==> src/rtl/carregador_de_instrucoes_if.sv <==
// Loader bus: host word handshake, instruction RAM port and load status.
// The loader is the master; the host/RAM side uses the slave view.
interface carregador_de_instrucoes_if #(
  parameter int ADDR_W = 4,
  parameter int DATA_W = 16
);
  logic              Inicio;
  logic              Dado_valido;
  logic [DATA_W-1:0] Dado;
  logic              Dado_pronto;
  logic [ADDR_W-1:0] mem_address;
  logic [DATA_W-1:0] mem_data;
  logic              mem_wren;
  logic [DATA_W-1:0] mem_q;
  logic              Carga_concluida;
  logic              Erro;
  logic [DATA_W-1:0] Checksum;

  modport master (
    input  Inicio, Dado_valido, Dado, mem_q,
    output Dado_pronto, mem_address, mem_data, mem_wren,
           Carga_concluida, Erro, Checksum
  );

  modport slave (
    output Inicio, Dado_valido, Dado, mem_q,
    input  Dado_pronto, mem_address, mem_data, mem_wren,
           Carga_concluida, Erro, Checksum
  );
endinterface

==> src/rtl/carregador_de_instrucoes.sv <==
// Instruction RAM loader: writes host words to addresses 0..N-1, reads them
// back and compares additive checksums before releasing the fetch unit.
//
// state     | meaning
// OCIOSO    | idle after reset, waiting for Inicio
// ESCRITA   | accepting host words and writing them to RAM
// VERIFICA  | presenting addresses 0..N-1 for read-back
// DRENO     | last read word arriving, final checksum compare
// CONCLUIDO | load verified, Carga_concluida held high
// ERRO      | checksum mismatch, Erro held high
module carregador_de_instrucoes #(
  parameter int NUM_PALAVRAS = 16,
  parameter int ADDR_W       = 4,
  parameter int DATA_W       = 16
) (
  input  logic                          Clock,
  input  logic                          Reset,
  carregador_de_instrucoes_if.master    bus
);

  typedef enum logic [2:0] {
    OCIOSO,
    ESCRITA,
    VERIFICA,
    DRENO,
    CONCLUIDO,
    ERRO
  } estado_t;

  localparam logic [ADDR_W:0] ULTIMO = (ADDR_W+1)'(NUM_PALAVRAS - 1);
  localparam logic [ADDR_W:0] UM     = (ADDR_W+1)'(1);

  estado_t           estado_q;
  logic [ADDR_W:0]   cnt_q;
  logic [DATA_W-1:0] soma_escrita_q;
  logic [DATA_W-1:0] soma_lida_q;
  logic [DATA_W-1:0] soma_lida_d;
  logic              leitura_valida_q;
  logic              dado_pronto_q;
  logic              concluida_q;
  logic              erro_q;

  // Read data lags the address by one cycle, so the last word is folded in
  // combinationally during DRENO.
  assign soma_lida_d = soma_lida_q + bus.mem_q;

  always_ff @(posedge Clock) begin
    if (Reset) begin
      estado_q         <= OCIOSO;
      cnt_q            <= '0;
      soma_escrita_q   <= '0;
      soma_lida_q      <= '0;
      leitura_valida_q <= 1'b0;
      dado_pronto_q    <= 1'b0;
      concluida_q      <= 1'b0;
      erro_q           <= 1'b0;
    end else begin
      leitura_valida_q <= (estado_q == VERIFICA);
      if (leitura_valida_q) begin
        soma_lida_q <= soma_lida_d;
      end

      case (estado_q)
        OCIOSO, CONCLUIDO, ERRO: begin
          if (bus.Inicio) begin
            estado_q       <= ESCRITA;
            cnt_q          <= '0;
            soma_escrita_q <= '0;
            soma_lida_q    <= '0;
            dado_pronto_q  <= 1'b1;
            concluida_q    <= 1'b0;
            erro_q         <= 1'b0;
          end
        end

        ESCRITA: begin
          if (bus.Dado_valido) begin
            soma_escrita_q <= soma_escrita_q + bus.Dado;
            if (cnt_q == ULTIMO) begin
              estado_q      <= VERIFICA;
              cnt_q         <= '0;
              dado_pronto_q <= 1'b0;
            end else begin
              cnt_q <= cnt_q + UM;
            end
          end
        end

        VERIFICA: begin
          cnt_q <= cnt_q + UM;
          if (cnt_q == ULTIMO) begin
            estado_q <= DRENO;
          end
        end

        DRENO: begin
          if (soma_lida_d == soma_escrita_q) begin
            estado_q    <= CONCLUIDO;
            concluida_q <= 1'b1;
          end else begin
            estado_q <= ERRO;
            erro_q   <= 1'b1;
          end
        end

        default: begin
          estado_q <= OCIOSO;
        end
      endcase
    end
  end

  // The RAM samples on the same edge, so reset must kill the write immediately.
  assign bus.mem_wren    = (estado_q == ESCRITA) && bus.Dado_valido && !Reset;
  assign bus.mem_address = ((estado_q == ESCRITA) || (estado_q == VERIFICA))
                           ? cnt_q[ADDR_W-1:0] : '0;
  assign bus.mem_data    = (estado_q == ESCRITA) ? bus.Dado : '0;

  assign bus.Dado_pronto     = dado_pronto_q;
  assign bus.Carga_concluida = concluida_q;
  assign bus.Erro            = erro_q;
  assign bus.Checksum        = soma_escrita_q;

endmodule

==> src/flat_wrapper.sv <==
// flat-port wrapper written by rule: the top's interface ports become plain ports
module carregador_de_instrucoes_flat 
#(
  parameter int NUM_PALAVRAS = 16,
  parameter int ADDR_W       = 4,
  parameter int DATA_W       = 16
)
  (Clock, Reset, bus_Inicio, bus_Dado_valido, bus_Dado, bus_mem_q, bus_Dado_pronto, bus_mem_address, bus_mem_data, bus_mem_wren, bus_Carga_concluida, bus_Erro, bus_Checksum);
  carregador_de_instrucoes_if #(.ADDR_W(ADDR_W), .DATA_W(DATA_W)) bus_i ();
  input  logic Clock;
  input  logic Reset;
  input wire logic [$bits(bus_i.Inicio)-1:0] bus_Inicio;
  input wire logic [$bits(bus_i.Dado_valido)-1:0] bus_Dado_valido;
  input wire logic [$bits(bus_i.Dado)-1:0] bus_Dado;
  input wire logic [$bits(bus_i.mem_q)-1:0] bus_mem_q;
  output wire logic [$bits(bus_i.Dado_pronto)-1:0] bus_Dado_pronto;
  output wire logic [$bits(bus_i.mem_address)-1:0] bus_mem_address;
  output wire logic [$bits(bus_i.mem_data)-1:0] bus_mem_data;
  output wire logic [$bits(bus_i.mem_wren)-1:0] bus_mem_wren;
  output wire logic [$bits(bus_i.Carga_concluida)-1:0] bus_Carga_concluida;
  output wire logic [$bits(bus_i.Erro)-1:0] bus_Erro;
  output wire logic [$bits(bus_i.Checksum)-1:0] bus_Checksum;
  assign bus_i.Inicio = bus_Inicio;
  assign bus_i.Dado_valido = bus_Dado_valido;
  assign bus_i.Dado = bus_Dado;
  assign bus_i.mem_q = bus_mem_q;
  assign bus_Dado_pronto = bus_i.Dado_pronto;
  assign bus_mem_address = bus_i.mem_address;
  assign bus_mem_data = bus_i.mem_data;
  assign bus_mem_wren = bus_i.mem_wren;
  assign bus_Carga_concluida = bus_i.Carga_concluida;
  assign bus_Erro = bus_i.Erro;
  assign bus_Checksum = bus_i.Checksum;
  carregador_de_instrucoes #(.NUM_PALAVRAS(NUM_PALAVRAS), .ADDR_W(ADDR_W), .DATA_W(DATA_W)) u_core (.Clock(Clock), .Reset(Reset), .bus(bus_i));
endmodule
==> config.mk <==
export PLATFORM = ihp-sg13g2
export DESIGN_NAME = carregador_de_instrucoes_flat
export DESIGN_NICKNAME = d
export VERILOG_FILES = /design/src/rtl/carregador_de_instrucoes_if.sv /design/src/rtl/carregador_de_instrucoes.sv /design/src/flat_wrapper.sv
export SDC_FILE = /design/constraint.sdc
export NUM_CORES = 1
export LEC_CHECK = 0
export BUFFER_PORTS_ARGS = -buffer_cell sg13g2_buf_1
export CORE_ASPECT_RATIO = 1.2
export CORE_MARGIN = 17
export CORE_UTILIZATION = 55
export CTS_CLUSTER_DIAMETER = 40
export CTS_CLUSTER_SIZE = 7
export DETAILED_ROUTE_END_ITERATION = 7
export GPL_TIMING_DRIVEN = 0
export PLACE_DENSITY = 0.82
export SETUP_SLACK_MARGIN = 0.15
export SLEW_MARGIN = 40
export SYNTH_ARGS = -nofsm -noshare
export SYNTH_HDL_FRONTEND = slang
export SYNTH_SLANG_ARGS = --single-unit
==> constraint.sdc <==
create_clock -name Clock -period 7.3 [get_ports Clock]
set_clock_uncertainty 0.2 [all_clocks]
set_input_delay 2.19 -clock Clock [delete_from_list [all_inputs] [get_ports Clock]]
set_output_delay 2.19 -clock Clock [all_outputs]
set_load 0.005 [all_outputs]
== Word level (Yosys, flattened, before mapping) ==
Cells that the tools add are included.

* Output and inout port bits: 40
* Bits in registers: 44

* Reductions and logical operators: 15
* Add/subtract/negate cells: 3
* Muxes and demuxes: 27
* Equality and inequality tests: 13

{| class="wikitable"
|+ Operators by type and width
! cell !! count
|-
| 16-bit two-way mux || 6
|-
| 16-bit adder || 2
|-
| 16-bit case mux with 2 select lines || 1
|-
| 16-bit equality test || 1
|-
| 5-bit two-way mux || 3
|-
| 5-bit case mux with 3 select lines || 1
|-
| 3-bit two-way mux || 4
|-
| 3-bit case mux with 4 select lines || 1
|-
| 3-bit AND reduction || 4
|-
| 2-bit inequality test, second input constant || 4
|-
| 4-bit AND reduction || 2
|-
| 1-bit two-way mux || 7
|-
| 3-bit by 2-bit equality test with 1-bit output, second input constant || 2
|-
| 3-bit equality test, second input constant || 2
|-
| 1-bit case mux with 2 select lines || 3
|-
| 5-bit by 1-bit adder with 5-bit output, second input constant || 1
|-
| 5-bit by 4-bit equality test with 1-bit output, second input constant || 1
|-
| 4-bit two-way mux || 1
|-
| 2-bit by 1-bit inequality test with 1-bit output, second input constant || 2
|-
| 2-bit nonzero test || 2
|-
| 3-bit by 1-bit equality test with 1-bit output, second input constant || 1
|-
| 3-bit logical NOT || 1
|-
| 3-bit nonzero test || 1
|-
| 3-bit OR reduction || 1
|-
| other kinds (3) || 4
|}

== Depth between registers and ports, before layout ==
Gate-level depths: netlist of the first run.

* Depth after elaboration: 4
* Mapped depth: 13

== Least setup slack after synthesis of the first run ==
OpenSTA, ideal clock, no wires.

* Path type: input port to output port
* From: in Reset
* To: out bus_mem_wren
* Data required time: 4.910 ns
* Stages on the path: 4
* Buffers on the path: 3
* Arrival time: 2.663 ns
* Setup slack: 2.247 ns
* Cell sequence: buf_4 -> buf_1 -> buf_1 -> nor2_1

* Cells in the longest elaborated chain, start to end: 2

{| class="wikitable"
|+ RTL lines
! item !! line !! text
|-
| start, declared || flat_wrapper.sv:11 || <nowiki>input logic Reset;</nowiki>
|-
| 1-bit logical NOT || carregador_de_instrucoes.sv:114 || <nowiki>assign bus.mem_wren = (estado_q == ESCRITA) && bus.Dado_valido && !Reset;</nowiki>
|-
| 1-bit logical AND || carregador_de_instrucoes.sv:114 ||
|-
| end, declared || flat_wrapper.sv:19 || <nowiki>output wire logic [$bits(bus_i.mem_wren)-1:0] bus_mem_wren;</nowiki>
|}

Every way passes these cells.

== Worst setup path in the final report of the first run ==
Same ends and word-level chain as after synthesis.

==> run_results.csv, run 1 <==
group,metric,value,unit
grt,grt_max_degree,9,
run,maxCapViolations,0,
critical_path,start_kind,"input port",
cts,cts_tree,"done",
timing,hold_violations,0,
route,wl,16.0,mm
critical_path,required,4.91,ns
hold_path,hp-start,"u_core.cnt_q[4]",
synth,synth_cells,608,
cts,cts_resized,0,
power,p_sw,0.131,mW
die,die_h,162,microns
synth,ys_seq_area_share,28.5,%
finish,nets,774,
synth,ys_seq_elements,44,
die,num_rows,33,
timing,rsz0062_at_grt,"false",
die,nWellTaps,0,
synth,netlist_top_cells_area,"dfrbpq_1, nor2_1, xnor2_1, nand2_1, o21ai_1",
power,pwr-share-clk,19.4,%
synth,yosysWarningCount,1,
placement,place.gp.congestion,0.537,
synth,synth_top_area_share,28.5,%
critical_path,crit_arrival,3.36,ns
critical_path,critPathLaunch,"Reset",
timing,setup_tns,0,ns
power,ir_drop,2.16,mV
cts,h-tree-depth,3,
timing,tightest_slew,0.430,ns
finish,antennaDiodeCount,0,
synth,synth_flop_cell,"dfrbpq_1",
placement,port_buffers,62,
power,intPower,0.423,mW
critical_path,worst-path-max-fanout,8,
timing,slew_headroom,82.9,%
timing,slew_viol_final,0,
power,p_leak,323,nW
route,drt_iter0_drc,342,
critical_path,timing.rr.start,"u_core.soma_lida_q[0]",
die,die_x,141,microns
synth,yosys.cell_types.count,34,
timing,setup_viol_count_final,0,
timing,fin_crit_sh,78.7,%
cts,cts-root-buf,"buf_4",
placement,hpwl,13.1,mm
status,status,"finished, final reports clean",
timing,min_period,5.75,ns
finish,layout-drive-gt1-share,2.84,%
finish,finish.utilization,64.5,%
cts,cts_setup_buffers,0,
finish,area_growth,13.4,%
route,vias,4384,
die,initial_core_util,56.8,%
cts,clkTransAtPathRegs,0.04,ns
critical_path,critPathKind,"input port to output pin",
synth,synth_top_area_cell,"dfrbpq_1",
cts,numCtsBuffers,9,
route,viasPerCell,5.92,
power,seq_power_share,61.0,%
cts,clk_latency,0.24,ns
grt,track_usage,9.79,%
timing,fmax,174,MHz
route,drcViolationCount,0,
grt,antenna_found_initial,0,
route,ant_nets,0,
die,die-area,0.0229,sq mm
synth,synthesis.area,0.00756,sq mm
die,io_pins,76,
grt,grt_pass1_vias,4135,
grt,grt-ovfl-total,0,
synth,syn_area_per_cell,12.4,sq um
route,first_pass_iters,4,
critical_path,end_kind,"output pin",
power,powerDensity,64.7,mW/mm^2
cts,cts_buffer_depth,2,
hold_path,holdCritPathClass,"flop to flop",
route,wl_per_cell,21.7,microns
finish,nFillCells,736,
timing,drv_fanout,0,
power,p_comb_share,19.6,%
power,sw_frac_of_total,23.6,%
grt,grt_pass1_wl,25.8,mm
die,core_area,0.0133,sq mm
cts,clock_sinks,44,
cts,cts_hold_buf,0,
[path summary, 6_finish.rpt]
path	slack (ns)	to	depth (start not counted)
setup / recovery	1.55	bus_mem_wren	9
hold / removal	0.10	u_core.cnt_q[4]	2
setup reg to reg	4.55	u_core.bus.Carga_concluida	12
hold reg to reg	0.10	u_core.cnt_q[4]	2
[Yosys cell counts (3+ instances only)]
cell type  count
and4_1         3
xor2_1        22
a21oi_1       35
nand2_1       61
xnor2_1       52
nor2_1       104
or2_1         10
nand2b_1      13
inv_1         30
nor2b_1        5
o21ai_1       39
nand3b_1       3
buf_1         41
mux2_1         4
or3_1          6
nand3_1       14
dfrbpq_1      44
nand4_1        4
and3_1         3
a21o_1        11
nor3_1        24
nor4_1         5
a221oi_1      20
and2_1        29
buf_4          5
a22oi_1       11
[per-stage QoR]
stage                     setup WS [ns]  power [mW]  instances  hold WS [ns]  area, sq um
final                              1.55       0.555        740         0.103         8570
after global routing               1.39       0.582        740         0.121         8570
after CTS                          1.54       0.558        740         0.108         8570
after detailed placement           1.55       0.451        727        0.0949         8420
after global placement             1.88       0.445        713        0.0860         8320
after floorplan                    2.25       0.415        651        0.0711         7870
[logic make-up after synthesis]
group           count (synthesis)  synth area share, %
simple gates                  289                 32.2
compound gates                118                 16.5
buf+inv                        78                 7.49
xor+xnor                       74                 14.2
flops                          44                 28.5
mux                             4                0.961
other cells                     1               0.0961
[state kept, by name, summed over array words and instances (netlist names)]
register and flops:
u_core.cnt_q 5, u_core.estado_q 3, u_core.bus.Checksum 16, u_core.soma_lida_q 16, u_core.bus.Erro 1, u_core.leitura_valida_q 1
u_core.bus.Dado_pronto 1, u_core.bus.Carga_concluida 1
[power by group through the flow]
stage          combinational (mW)  clock, mW  sequential [mW]
2_1_floorplan              0.0729          0            0.342
3_3_place_gp                0.102          0            0.343
3_5_place_dp                0.107          0            0.343
4_1_cts                     0.108      0.112            0.338
5_1_grt                     0.122      0.122            0.339
6_report                    0.109      0.107            0.339
[worst max-delay path, cell delays in order]
cell and delay (ns):
buf_1 0.07, buf_4 0.10, buf_1 0.15, buf_1 0.13, buf_1 0.19, buf_1 0.16
buf_1 0.21, nor2_1 0.08, buf_1 0.08
[layer usage]
layer | global-route usage (%) | wire length (microns) | up-vias
Metal2 | 25.8 | 8390 | 1935
Metal4 | 0.322 | 911 | 2
Metal1 | - | - | 2273
Metal3 | 14.4 | 6730 | 174
Metal5 | 0 | 4 | -
[cells in the final DEF (no fill, tap or decap), types with 4 or more instances in the layout]
cell type    n
buf_1      117
a22oi_1     11
nand2_1     61
nor4_1       5
mux2_1       4
and2_1      29
or3_1        6
nor2b_1      5
tiehi       44
nor3_1      24
buf_4       14
xor2_1      22
xnor2_1     52
or2_1       10
a21oi_1     35
a221oi_1    20
a21o_1      11
o21ai_1     39
nand4_1      4
dfrbpq_1    44
nor2_1     104
nand2b_1    13
inv_1       34
nand3_1     14
[area by class of cell]
cell class / instances / area (sq um) / area share (%)
buffer: 48 / 403 / 4.70
clock buffer: 9 / 131 / 1.52
clock inverter: 4 / 21.8 / 0.254
inverter: 30 / 163 / 1.91
multi-input combinational: 485 / 4830 / 56.3
sequential: 44 / 2160 / 25.1
tie: 44 / 319 / 3.73
timing repair buffer: 76 / 552 / 6.44
No activity file was read; power rests on OpenSTA's default activity.
==> inputs of run 2 (changes only) <==
- ABC_AREA: unset -> 1
- PLACE_DENSITY: 0.82 -> 0.84
- clock period: 7.3 -> 5.5 ns (I/O delays scaled with it)
==> run 2 against run 1 <==
Against the previous run: worst setup slack worse by 0.11 ns; clock power up 29%; synthesized cell count down 11%; hold slack better by 0.0044 ns; utilization up 2.3 points; largest cell class unchanged; highest routed layer unchanged.
==> run_results.csv, run 2 <==
group,metric,value,unit
die,nWellTaps,0,
power,p_leak,249,nW
finish,layout_commonest_cell,"nand2_1",
route,drcViolationCount,0,
die,die_h,151,microns
cts,cts_setup_buffers,0,
grt,grt_pass1_vias,3424,
timing,fin_ws,1.44,ns
cts,h-tree-depth,3,
route,wl_per_cell,19.4,microns
finish,layout-drive-gt1-share,4.42,%
critical_path,required,3.65,ns
critical_path,critPathTopFamily,"buffers and inverters",
finish,antennaDiodeCount,0,
route,vias,3682,
die,core_area,0.0109,sq mm
route,drt_iter0_drc,279,
timing,slew_viol_final,0,
placement,hpwl,10.9,mm
grt,track_usage,9.29,%
timing,drv_fanout,0,
synth,synth_compound_area_share,12.6,%
critical_path,end_kind,"output pin",
timing,tightest_slew,0.364,ns
critical_path,critPathKind,"input port to output pin",
placement,place.gp.congestion,0.527,
synth,synthesis.area,0.00623,sq mm
finish,fin_area,0.00730,sq mm
power,ir_drop,1.59,mV
timing,slew_headroom,85.5,%
critical_path,crit_arrival,2.21,ns
cts,clock_sinks,44,
cts,clk_latency,0.23,ns
critical_path,ff2ff_path_depth,21,
synth,post-synth-top-count-cell,"nand2_1",
die,initial_core_util,56.9,%
synth,post_synth_xor_area_fraction,5.36,%
synth,ys_seq_elements,44,
grt,antenna_found_initial,0,
placement,pre_cts_ws,1.45,ns
die,die_x,131,microns
die,io_pins,76,
cts,numCtsBuffers,9,
cts,cts_tree,"done",
critical_path,critical_path_buf_inv_count,4,
route,viasPerCell,5.42,
status,status,"finished, final reports clean",
power,powerDensity,140,mW/mm^2
finish,nets,713,
grt,grt_max_degree,9,
synth,ys_seq_area_share,34.6,%
die,die-area,0.0198,sq mm
synth,netlist_top_cells_area,"dfrbpq_1, nand2_1, a21oi_1, inv_1, nand3_1",
timing,setup_viol_count_final,0,
synth,synth_top_area_share,34.6,%
synth,synth_comb_area_leader,"simple AND/OR/NAND/NOR gates",
power,p_total,1.02,mW
synth,yosys.cell_types.count,27,
timing,rsz0062_at_grt,"false",
synth,synthSimpleGateAreaFrac,38.6,%
cts,cts-root-buf,"buf_4",
timing,hold_violations,0,
route,ant_nets,0,
synth,netlist_top_cells_count,"nand2_1, inv_1, a21oi_1",
critical_path,start_kind,"input port",
route,wl,13.2,mm
cts,cts_buffer_depth,2,
synth,syn_area_per_cell,11.6,sq um
cts,cts_hold_buf,0,
cts,clkTransAtPathRegs,0.04,ns
route,first_pass_iters,4,
synth,synth_flop_cell,"dfrbpq_1",
finish,area_growth,17.2,%
critical_path,critical_path.slowest_cell,"nor2_1",
critical_path,slowest_delay,0.14,ns
critical_path,cp.depth,6,
run,maxCapViolations,0,
synth,synth_cells,539,
cts,cts_resized,0,
synth,synth_top_area_cell,"dfrbpq_1",
die,num_rows,30,
placement,place_area,0.00715,sq mm
grt,grt_pass1_wl,21.0,mm
critical_path,worst-path-max-fanout,4,
synth,yosysWarningCount,1,
timing,fin_crit_sh,73.9,%
hold_path,holdPathStages,2,
timing,min_period,4.06,ns
critical_path,crit_chain,"buf_1 -> inv_1 -> nor2_1 -> inv_1 -> nor2_2 -> buf_1",
finish,most-common-layout-cells,"nand2_1, buf_1, inv_1",
hold_path,holdCritPathClass,"flop to flop",
grt,grt-ovfl-total,0,
timing,setup_tns,0,ns
placement,port_buffers,75,
synth,synth_mux_area_share,0,%
timing,fmax,246,MHz
-- run 2: area by class of cell --
cell class              instances  area (sq um)
fillers                       611          3640
multi-input cells             401          3530
flip-flops and latches         44          2160
repair buffers                 84           610
inverters                      83           459
tie cells                      44           319
clock buffers                   9           131
plain buffers                  10          79.8
clock inverters                 4          21.8
-- run 2: per-stage QoR --
step | std cells | hold slack, ns | util (%)
finish | 679 | 0.108 | 66.8
floorplan | 582 | 0.0756 | -
detailed placement | 666 | 0.0922 | 65.4
global placement | 657 | 0.0832 | 64.8
CTS | 679 | 0.105 | 66.8
global route | 679 | 0.134 | 66.8
-- run 2: where the power goes --
group | internal, mW | switching, mW
clock network | 0.0625 | 0.0756
registers | 0.502 | 0.0285
logic | 0.127 | 0.229
total | 0.691 | 0.333
-- run 2: layer usage --
| layer | wire length [microns] | up-vias | part of all wire (%) | track usage, % |
|---|---|---|---|---|
| Metal1 | - | 1970 | - | - |
| Metal2 | 7280 | 1562 | 55 | 26.7 |
| Metal3 | 4940 | 148 | 38 | 12.5 |
| Metal4 | 909 | 2 | 6.9 | 0.0248 |
| Metal5 | 35 | - | 0.27 | 0 |
-- run 2: path summary, 6_finish.rpt --
check                              start                 endpoint  slack, ns
hold / removal     u_core.soma_lida_q[4]    u_core.soma_lida_q[4]       0.11
setup / recovery         bus_Dado_valido             bus_mem_wren       1.44
hold reg to reg    u_core.soma_lida_q[4]    u_core.soma_lida_q[4]       0.11
setup reg to reg  u_core.bus.Checksum[1]  u_core.bus.Checksum[14]       3.07
-- run 2: worst reg2reg max path, stage delays in order, from the launching register on --
cell and delay (ns):
dfrbpq_1 0.25, xor2_1 0.17, nand2_2 0.07, o21ai_1 0.10
nand2_2 0.08, o21ai_1 0.11, nand2_2 0.11, nand3_1 0.07
nand3_1 0.10, nand3_1 0.08, nand3_1 0.13, nand2_1 0.07
nand2b_2 0.06, nand2b_1 0.06, nand3b_1 0.13, nand2b_2 0.06
nand3b_1 0.11, nand2b_1 0.09, nand2_2 0.06, nand2b_2 0.03
nand3_1 0.07, a21oi_1 0.08
-- run 2: cells by family (layout without fill, tap and decap cells) --
| logic type | Yosys count | in the layout |
|---|---|---|
| compound gates | 85 | 85 |
| other cells | 1 | 44 |
| xor+xnor | 23 | 23 |
| buf+inv | 93 | 190 |
| simple gates | 293 | 293 |
| flops | 44 | 44 |
